==> config.mk <==
export PLATFORM = ihp-sg13g2
export DESIGN_NAME = w_block_scheduler
export DESIGN_NICKNAME = d
export VERILOG_FILES = /design/src/rtl/w_block_scheduler.sv
export SDC_FILE = /design/constraint.sdc
export NUM_CORES = 1
export LEC_CHECK = 0
export ABC_AREA = 1
export ABC_CLOCK_PERIOD_IN_PS = 7600
export BUFFER_PORTS_ARGS = -buffer_cell sg13g2_buf_1
export CAP_MARGIN = 20
export CORE_MARGIN = 20
export CORE_UTILIZATION = 64
export DETAILED_ROUTE_END_ITERATION = 7
export GPL_ROUTABILITY_DRIVEN = 0
export PLACE_DENSITY = 0.87
export SLEW_MARGIN = 20
export SYNTH_ARGS = -nofsm -noshare
export SYNTH_HDL_FRONTEND = slang
export SYNTH_SLANG_ARGS = --single-unit
==> constraint.sdc <==
create_clock -name clk -period 7.6 [get_ports clk]
set_input_delay 1.14 -clock clk [delete_from_list [all_inputs] [get_ports clk]]
set_output_delay 1.14 -clock clk [all_outputs]
set_load 0.1 [all_outputs]
==> src/rtl/w_block_scheduler.sv <==
// ---------------------------------------------------------------------------
// w_block_scheduler
//
// Sequences one weight-matrix pass through the row-to-block converter and
// dispatches each BLOCK_SIZE x CHUNK_SIZE slice to the MAC core owning its
// column group. The converter cannot be stalled, so its output lands in a
// small skid FIFO; slices that arrive while the FIFO is full are dropped and
// flagged with a sticky overflow error.
//
// Ports:
//   clk, rst        clock (rising edge), asynchronous active-high reset
//   start           one-cycle pulse starting a pass (honoured in IDLE only)
//   busy            high while the pass is running or draining
//   done            one-cycle pulse at pass completion
//   err_overflow    sticky: a slice was dropped because the FIFO was full
//   conv_en         converter enable, high only while running
//   conv_valid      converter slice strobe
//   conv_data       converter slice data
//   core_valid      one-hot valid towards the core targeted by the FIFO head
//   core_ready      per-core ready
//   core_data       FIFO head data, shared by all cores
//   core_row_blk    row-block index of the FIFO head
//   core_col_grp    column-group index of the FIFO head
// ---------------------------------------------------------------------------
module w_block_scheduler #(
    parameter int WIDTH      = 16,
    parameter int ROW        = 256,
    parameter int COL        = 64,
    parameter int BLOCK_SIZE = 2,
    parameter int CHUNK_SIZE = 4,
    parameter int NUM_CORES  = 4,
    parameter int FIFO_DEPTH = 4,
    localparam int SLICE_W   = WIDTH * BLOCK_SIZE * (CHUNK_SIZE / 2),
    localparam int RB        = ROW / BLOCK_SIZE,
    localparam int CG        = COL / BLOCK_SIZE,
    localparam int RB_W      = (RB > 1) ? $clog2(RB) : 1,
    localparam int CG_W      = (CG > 1) ? $clog2(CG) : 1
) (
    input  logic                 clk,
    input  logic                 rst,
    input  logic                 start,
    output logic                 busy,
    output logic                 done,
    output logic                 err_overflow,
    output logic                 conv_en,
    input  logic                 conv_valid,
    input  logic [SLICE_W-1:0]   conv_data,
    output logic [NUM_CORES-1:0] core_valid,
    input  logic [NUM_CORES-1:0] core_ready,
    output logic [SLICE_W-1:0]   core_data,
    output logic [RB_W-1:0]      core_row_blk,
    output logic [CG_W-1:0]      core_col_grp
);

    localparam int TOTAL = RB * CG;
    localparam int WC_W  = $clog2(TOTAL + 1);
    localparam int PTR_W = $clog2(FIFO_DEPTH);
    localparam int CNT_W = $clog2(FIFO_DEPTH + 1);

    typedef enum logic [1:0] {
        S_IDLE,
        S_RUN,
        S_DRAIN,
        S_DONE
    } state_t;

    // A FIFO entry carries its tag so dispatch never has to recompute it.
    typedef struct packed {
        logic [SLICE_W-1:0] data;
        logic [RB_W-1:0]    row_blk;
        logic [CG_W-1:0]    col_grp;
    } entry_t;

    state_t             state;
    state_t             state_next;

    logic [WC_W-1:0]    wc;
    logic [RB_W-1:0]    row_cnt;
    logic [CG_W-1:0]    col_cnt;

    entry_t             mem [FIFO_DEPTH];
    logic [PTR_W-1:0]   wr_ptr;
    logic [PTR_W-1:0]   rd_ptr;
    logic [CNT_W-1:0]   count;
    entry_t             head;
    entry_t             last;

    logic               fifo_empty;
    logic               fifo_full;
    logic               accept;
    logic               push;
    logic               pop;
    logic               overflow;
    logic               last_slice;
    logic               start_pass;

    // -----------------------------------------------------------------------
    // FIFO status and handshakes
    // -----------------------------------------------------------------------
    assign fifo_empty = (count == '0);
    assign fifo_full  = (count == CNT_W'(FIFO_DEPTH));
    assign head       = mem[rd_ptr];

    // Every slice seen while running is counted, whether or not it fits.
    assign accept     = (state == S_RUN) && conv_valid;
    assign pop        = |(core_valid & core_ready);
    assign push       = accept && (!fifo_full || pop);
    assign overflow   = accept && fifo_full && !pop;
    assign last_slice = accept && (wc == WC_W'(TOTAL - 1));
    assign start_pass = (state == S_IDLE) && start;

    // Head-of-line dispatch: only the core owning the head's column group
    // sees valid, so ready from any other core cannot pop the entry.
    always_comb begin
        core_valid = '0;
        for (int i = 0; i < NUM_CORES; i++) begin
            core_valid[i] = !fifo_empty &&
                            ((32'(head.col_grp) % NUM_CORES) == unsigned'(i));
        end
    end

    // While empty, the outputs hold the most recently popped entry.
    assign core_data    = fifo_empty ? last.data    : head.data;
    assign core_row_blk = fifo_empty ? last.row_blk : head.row_blk;
    assign core_col_grp = fifo_empty ? last.col_grp : head.col_grp;

    // -----------------------------------------------------------------------
    // FSM
    // -----------------------------------------------------------------------
    // NOTE: state registers use non-blocking assignments so every flop samples
    // pre-edge values regardless of process evaluation order.
    always_ff @(posedge clk or posedge rst) begin
        if (rst) state <= S_IDLE;
        else     state <= state_next;
    end

    // NOTE: every output of this block gets a default first; a path that
    // left one unassigned would infer a latch.
    always_comb begin
        state_next = state;
        busy       = 1'b0;
        done       = 1'b0;
        conv_en    = 1'b0;
        unique case (state)
            S_IDLE: begin
                if (start) state_next = S_RUN;
            end
            S_RUN: begin
                busy    = 1'b1;
                conv_en = 1'b1;
                if (last_slice) state_next = S_DRAIN;
            end
            S_DRAIN: begin
                busy = 1'b1;
                if (fifo_empty || (count == CNT_W'(1) && pop)) state_next = S_DONE;
            end
            S_DONE: begin
                done       = 1'b1;
                state_next = S_IDLE;
            end
            default: state_next = S_IDLE;
        endcase
    end

    // -----------------------------------------------------------------------
    // Slice counter and tag generation (row block fastest, then column group)
    // -----------------------------------------------------------------------
    always_ff @(posedge clk or posedge rst) begin
        if (rst) begin
            wc      <= '0;
            row_cnt <= '0;
            col_cnt <= '0;
        end else if (start_pass) begin
            wc      <= '0;
            row_cnt <= '0;
            col_cnt <= '0;
        end else if (accept) begin
            wc <= wc + WC_W'(1);
            if (row_cnt == RB_W'(RB - 1)) begin
                row_cnt <= '0;
                col_cnt <= col_cnt + CG_W'(1);
            end else begin
                row_cnt <= row_cnt + RB_W'(1);
            end
        end
    end

    always_ff @(posedge clk or posedge rst) begin
        if (rst)             err_overflow <= 1'b0;
        else if (start_pass) err_overflow <= 1'b0;
        else if (overflow)   err_overflow <= 1'b1;
    end

    // -----------------------------------------------------------------------
    // Skid FIFO
    // -----------------------------------------------------------------------
    // NOTE: the storage array has no reset; the occupancy count guards every
    // read, so stale contents are never observed.
    always_ff @(posedge clk) begin
        if (push) mem[wr_ptr] <= '{data: conv_data, row_blk: row_cnt, col_grp: col_cnt};
    end

    always_ff @(posedge clk or posedge rst) begin
        if (rst) begin
            wr_ptr <= '0;
            rd_ptr <= '0;
            count  <= '0;
            last   <= '0;
        end else begin
            if (push) wr_ptr <= wr_ptr + PTR_W'(1);
            if (pop) begin
                rd_ptr <= rd_ptr + PTR_W'(1);
                last   <= head;
            end
            unique case ({push, pop})
                2'b10:   count <= count + CNT_W'(1);
                2'b01:   count <= count - CNT_W'(1);
                default: count <= count;
            endcase
        end
    end

endmodule

==> flow_metrics.tcl, run 1 <==
set metrics [dict create \
    cts-hold-fix-buffers 0 \
    finalSetupTns_ps 0 \
    cts_root_buf "sg13g2_buf_8" \
    syn_area_per_cell_um2 16.41 \
    drt_pass1_iterations 5 \
    crit_chain "buf_1, buf_1, buf_1, buf_1, buf_1, buf_1, a21oi_1, a22oi_1, nand2_1, o21ai_1, buf_1" \
    seq_area_um2 20330 \
    viasPerCell 6.020 \
    max_cap_viol_count 0 \
    critical_path.max_stage_delay_ps 380 \
    io_pins 156 \
    cts_max_path_buffers 3 \
    place_ws_ps 4241 \
    critical_path_buf_inv_count 7 \
    overall_overflow_remaining_after_global_route 0 \
    synth_area_leader_cell "sg13g2_dfrbpq_1" \
    final.setup_skew_ps 10.68 \
    io_buffer_count 155 \
    grt_pass1_wl_mm 108.3 \
    route.detailed.wl_per_inst_um 24.38 \
    setup_viol 0 \
    critical_path_required_ps 6460 \
    final_nets 2872 \
    cts_setup_buffers 0 \
    cts_max_level 3 \
    floorplan.die.width_um 278.2 \
    max-slew-margin-rel_pct 80.00 \
    crit_path_max_fanout 8 \
    tap-cell-count 0 \
    multi_input_area_um2 12100 \
    timing.final.crit_period_ps 3687 \
    synth_simple_gate_area_share_pct 15.11 \
    drc 0 \
    holdWs_ps 287.9 \
    post_cts_resize_count 0 \
    timing_worst_slew_pin_value_ps 501.4 \
    critical_path.most_common_cell "sg13g2_buf_1" \
    antenna_found_initial 0 \
    clock_latency_ps 340 \
    kind_of_capture_point_of_the_worst_setup_path "output port" \
    critPathArrivalTime_ps 2550 \
    grt_setup_unrepaired "no" \
    share_of_cell_area_taken_by_muxes_after_synthesis_pct 0 \
    synth_top_area_share_pct 55.98 \
    first_global_vias 16490 \
    yosys-top-cells-area "sg13g2_dfrbpq_1 56%, sg13g2_nand2_1 13%, sg13g2_o21ai_1 12%" \
    clk_pin_slew_worst_paths_ps 30 \
    cp-start-kind "flip-flop" \
    largest_net_degree_at_the_start_of_global_routing 9 \
    max_clock_freq_mhz 271.2 \
    ys_types 29 \
    fp_rows 62 \
    synth.ff_latch_count 415 \
    fill_cells 2358 \
    status "finished, final reports clean" \
    post_synth_inst_count 2213 \
    setup.worst_path.class "flip-flop to output port" \
    number_of_design_rule_violations_left_by_the_first_detailed_router_iteration 1092 \
    dp_hpwl_mm 51.70 \
    cts_tree "built" \
    period_share_pct 48.52 \
    synth.yosys.seq_area_share_pct 55.98 \
    postLayoutCoreUtil_pct 74.06 \
    die_area_um2 77400 \
    hold_viol_final 0 \
    drt_wl_total_mm 68.33 \
    starting_density_pct 65.22 \
    synth.yosys.warnings 1 \
    slew_viol_final 0 \
    cts_buffers 61 \
    hp-class "flip-flop to flip-flop" \
    max_fanout_violation_count 0 \
    drive_above_1_share_pct 3.068 \
    syn_area_um2 36320 \
    setup_slack_ps 3913 \
    synth_compound_gate_area_share_pct 17.97 \
    cell_class_contributing_the_biggest_share_of_worst_path_delay "buffers and inverters" \
    gr-usage-all-layers_pct 11.38 \
    num_vias 16870 \
    synthToLayoutAreaGrowth_pct 13.55 \
    synthXorXnorAreaFrac_pct 0.2398 \
    cpMaxStageDelayCell "sg13g2_buf_1" \
    clock-sinks 415 \
    synth_comb_area_leader "compound AO/OA/AOI/OAI gates" \
    num_antenna_cells 0 \
    die_h_um 278.2 \
    drtAntennaViolNets 0 \
    core_region_area_um2 55680 \
]
[cells by family after synthesis]
kind of cell	after synthesis
buffers and inverters	353
flip-flops	415
AO/OA/AOI/OAI	704
AND/OR/NAND/NOR	734
XOR/XNOR	6
other	1
[Yosys cell counts]
library cell	number
sg13g2_nand2_1	644
sg13g2_o21ai_1	465
sg13g2_dfrbpq_1	415
sg13g2_inv_1	181
sg13g2_a21oi_1	163
sg13g2_buf_1	76
sg13g2_a22oi_1	74
sg13g2_buf_4	40
sg13g2_buf_16	33
sg13g2_nor2_1	26
sg13g2_nand3_1	18
sg13g2_nor3_1	18
sg13g2_buf_2	14
sg13g2_nor2_2	9
sg13g2_nand2_2	6
sg13g2_nor2b_1	6
sg13g2_xnor2_1	5
sg13g2_buf_8	4
sg13g2_inv_2	4
sg13g2_nand4_1	2
sg13g2_nor4_1	2
sg13g2_a21o_1	1
sg13g2_a221oi_1	1
sg13g2_inv_4	1
sg13g2_nand2b_1	1
sg13g2_nand2b_2	1
sg13g2_nand3b_1	1
sg13g2_tiehi	1
sg13g2_xor2_1	1
[sequential cells by signal, indices dropped and copies added, names as in the netlist]
register	count
col_cnt	5
count	3
err_overflow	1
last	76
mem	304
rd_ptr	2
row_cnt	7
state	2
wc	13
wr_ptr	2
[cell usage in the layout, fill, tap and decap left out]
cell type,count
sg13g2_buf_1,388
sg13g2_nand2_1,644
sg13g2_dfrbpq_1,415
sg13g2_inv_2,4
sg13g2_nor2_2,9
sg13g2_xnor2_1,5
sg13g2_nand2b_1,1
sg13g2_nand4_1,2
sg13g2_o21ai_1,465
sg13g2_nand3b_1,1
sg13g2_inv_1,182
sg13g2_nand2b_2,1
sg13g2_a22oi_1,74
sg13g2_xor2_1,1
sg13g2_inv_4,1
sg13g2_nor4_1,2
sg13g2_a21o_1,1
sg13g2_a221oi_1,1
sg13g2_nor2_1,26
sg13g2_nand2_2,6
sg13g2_nand3_1,18
sg13g2_buf_8,9
sg13g2_a21oi_1,163
sg13g2_buf_16,56
sg13g2_nor2b_1,6
sg13g2_nor3_1,18
sg13g2_tiehi,304
[worst min-delay path, delay by kind of cell, from the launching register on]
family / cells / cell delay (ps)
simple gates: 1 / 30
flops: 1 / 180
compound gates: 1 / 40
[final timing paths]
kind / start / to / slack, ps / cells past startpoint
setup / recovery: rd_ptr[0] / core_data[46] / 3910 / 11
hold / removal: wc[6] / wc[6] / 290 / 2
setup reg to reg: rd_ptr[0] / mem[1][58] / 4380 / 20
hold reg to reg: wc[6] / wc[6] / 290 / 2
max in group asynchronous: rst / last[70] / 5440 / 6
min in group asynchronous: rst / wc[3] / 1130 / 2
[final cells by class]
cell class                 count  share of cell area, %
sequential                   415                  49.30
multi-input combinational   1444                  29.35
timing repair buffer         388                  6.828
clock buffer                  65                  6.674
tie                          304                  5.350
inverter                     186                  2.486
clock inverter                 1                0.01320
[routing by layer]
layer	wire length, um	global-route usage, %
Metal2	36630	30.12
Metal3	28110	16.60
Metal4	3542	0.3012
Metal5	36	0
[through the flow]
stage,cells,cell area [um^2]
after floorplan,2516,38520
after global placement,2737,38480
after detailed placement,2737,38480
after CTS,2803,41240
after global routing,2803,41240
final,2803,41240
Power of run 1 is left out: the tool's default activity adds up to more than one toggle a clock period on the data nets, which glitch-free logic cannot reach.
==> inputs of run 2 (changes only) <==
--- a/config.mk
+++ b/config.mk
@@ -6,14 +6,14 @@
 export NUM_CORES = 1
 export LEC_CHECK = 0
 export ABC_AREA = 1
-export ABC_CLOCK_PERIOD_IN_PS = 7600
+export ABC_CLOCK_PERIOD_IN_PS = 3700
 export BUFFER_PORTS_ARGS = -buffer_cell sg13g2_buf_1
 export CAP_MARGIN = 20
 export CORE_MARGIN = 20
-export CORE_UTILIZATION = 64
+export CORE_UTILIZATION = 60
 export DETAILED_ROUTE_END_ITERATION = 7
 export GPL_ROUTABILITY_DRIVEN = 0
-export PLACE_DENSITY = 0.87
+export PLACE_DENSITY = 0.83
 export SLEW_MARGIN = 20
 export SYNTH_ARGS = -nofsm -noshare
 export SYNTH_HDL_FRONTEND = slang
==> constraint.sdc (replaced) <==
create_clock -name clk -period 3.7 [get_ports clk]
set_input_delay 0.555 -clock clk [delete_from_list [all_inputs] [get_ports clk]]
set_output_delay 0.555 -clock clk [all_outputs]
set_load 0.1 [all_outputs]
==> run 2 against run 1 <==
Net effect:
- final cell count is 0.46% higher
- die area up 5.7%
- design area up 0.23%
- core utilization is 4.5 points lower
- largest cell class unchanged
- routed wire length down 2.3%
- critical path depth shrank 1
- global-route usage fell by 0.89 points
- highest routed layer unchanged
- via count down 2.7%
==> flow_metrics.tcl, run 2 (synthesized netlist as in run 1, its figures left out) <==
set metrics [dict create \
    most_used_cells_in_the_layout_excluding_fill_and_tap_cells "644 x sg13g2_nand2_1, 465 x sg13g2_o21ai_1, 415 x sg13g2_dfrbpq_1" \
    antenna_found_initial 0 \
    cts_tree "built" \
    cts_max_level 3 \
    num_antenna_cells 0 \
    num_vias 16420 \
    io_buffer_count 155 \
    setup_slack_ps 719.0 \
    route.detailed.wl_per_inst_um 23.71 \
    viasPerCell 5.831 \
    first_global_vias 16250 \
    clock_latency_ps 330 \
    tap-cell-count 0 \
    critical_path.most_common_cell "sg13g2_buf_1" \
    fp_rows 64 \
    critical_path_required_ps 3140 \
    number_of_flip_flops_under_the_largest_register_name 304 \
    drt_pass1_iterations 5 \
    starting_density_pct 61.08 \
    max_cap_viol_count 0 \
    drt_wl_total_mm 66.77 \
    number_of_design_rule_violations_left_by_the_first_detailed_router_iteration 890 \
    cpMaxStageDelayCell "sg13g2_buf_1" \
    fill_cells 2737 \
    largest_net_degree_at_the_start_of_global_routing 9 \
    io_pins 156 \
    hp-class "flip-flop to flip-flop" \
    period_share_pct 80.57 \
    final_common_cell "sg13g2_nand2_1" \
    max-slew-margin-rel_pct 80.37 \
    dp.cells 2750 \
    place_ws_ps 1124 \
    timing_worst_slew_pin_value_ps 492.2 \
    grt_setup_unrepaired "no" \
    slew_viol_final 0 \
    critical_path_buf_inv_count 6 \
    status "finished, final reports clean" \
    core_region_area_um2 59450 \
    cts_setup_buffers 0 \
    crit_path_max_fanout 8 \
    floorplan.die.width_um 286.0 \
    setup.worst_path.class "flip-flop to output port" \
    cts_root_buf "sg13g2_buf_8" \
    setup_viol 0 \
    timing.final.crit_period_ps 2981 \
    dp_hpwl_mm 51.23 \
    cell_class_contributing_the_biggest_share_of_worst_path_delay "buffers and inverters" \
    overall_overflow_remaining_after_global_route 0 \
    drive_above_1_share_pct 3.089 \
    max_fanout_violation_count 0 \
    cp-start-kind "flip-flop" \
    seq_area_um2 20330 \
    critPathArrivalTime_ps 2430 \
    final.setup_skew_ps 7.279 \
    grt_pass1_wl_mm 105.1 \
    critical_path.max_stage_delay_ps 370 \
    max_clock_freq_mhz 335.5 \
    gr-usage-all-layers_pct 10.50 \
    final_nets 2885 \
    finalSetupTns_ps 0 \
    clk_pin_slew_worst_paths_ps 30 \
    regMostFlops "mem" \
    drc 0 \
    post_cts_resize_count 0 \
    cts-hold-fix-buffers 0 \
    die_area_um2 81810 \
    cts_buffers 61 \
    drtAntennaViolNets 0 \
    stdcell_count 2816 \
    clock-sinks 415 \
    cts_max_path_buffers 3 \
    synthToLayoutAreaGrowth_pct 13.82 \
    multi_input_area_um2 12100 \
    holdWs_ps 286.1 \
    kind_of_capture_point_of_the_worst_setup_path "output port" \
    largest_registers "mem x304, last x76, wc x13" \
    crit_chain "buf_1, buf_1, buf_1, buf_1, buf_1, a21oi_1, a22oi_1, nand2_1, o21ai_1, buf_1" \
    hold_viol_final 0 \
    die_h_um 286.0 \
]
-- run 2: cell count changes in the layout (fill, tap and decap cells not counted) --
cell / delta
sg13g2_buf_2: +1
sg13g2_buf_1: +12
-- run 2: routing by layer --
metal	vias up	routed length (um)	track usage, %
Metal3	432	28380	15.96
Metal1	8488	-	-
Metal2	7498	35630	26.80
Metal5	-	24	0
Metal4	2	2732	0.3967
-- run 2: path summary, 6_finish.rpt --
check                      startpoint            end  slack [ps]  depth (start not counted)
hold / removal             mem[0][45]     mem[0][45]         290                          2
min in group asynchronous         rst         wc[10]         550                          2
max in group asynchronous         rst       last[51]        2320                          5
hold reg to reg            mem[0][45]     mem[0][45]         290                          2
setup reg to reg            rd_ptr[1]     mem[1][71]        1210                         15
setup / recovery            rd_ptr[0]  core_data[46]         720                         10
-- run 2: worst register-to-register path, delay by kind of cell, from the launching register on --
kind	cells	stage delay [ps]
DFF	1	180
buffers and inverters	5	920
AOI/OAI and AO/OA	1	50
and+or+nand+nor	9	1210
-- run 2: layout make-up --
cell class	count	area share, %
inverter	186	2.480
sequential	415	49.18
multi-input combinational	1444	29.28
clock inverter	1	0.01317
timing repair buffer	401	7.045
tie	304	5.338
clock buffer	65	6.659
-- run 2: stage by stage --
stage | area [um^2] | util (%)
floorplan | 38520 | -
finish | 41340 | 69.53
CTS | 41340 | 69.53
global placement | 38580 | 64.89
detailed placement | 38580 | 64.89
global route | 41340 | 69.53
Power of run 2 is left out for the same reason.
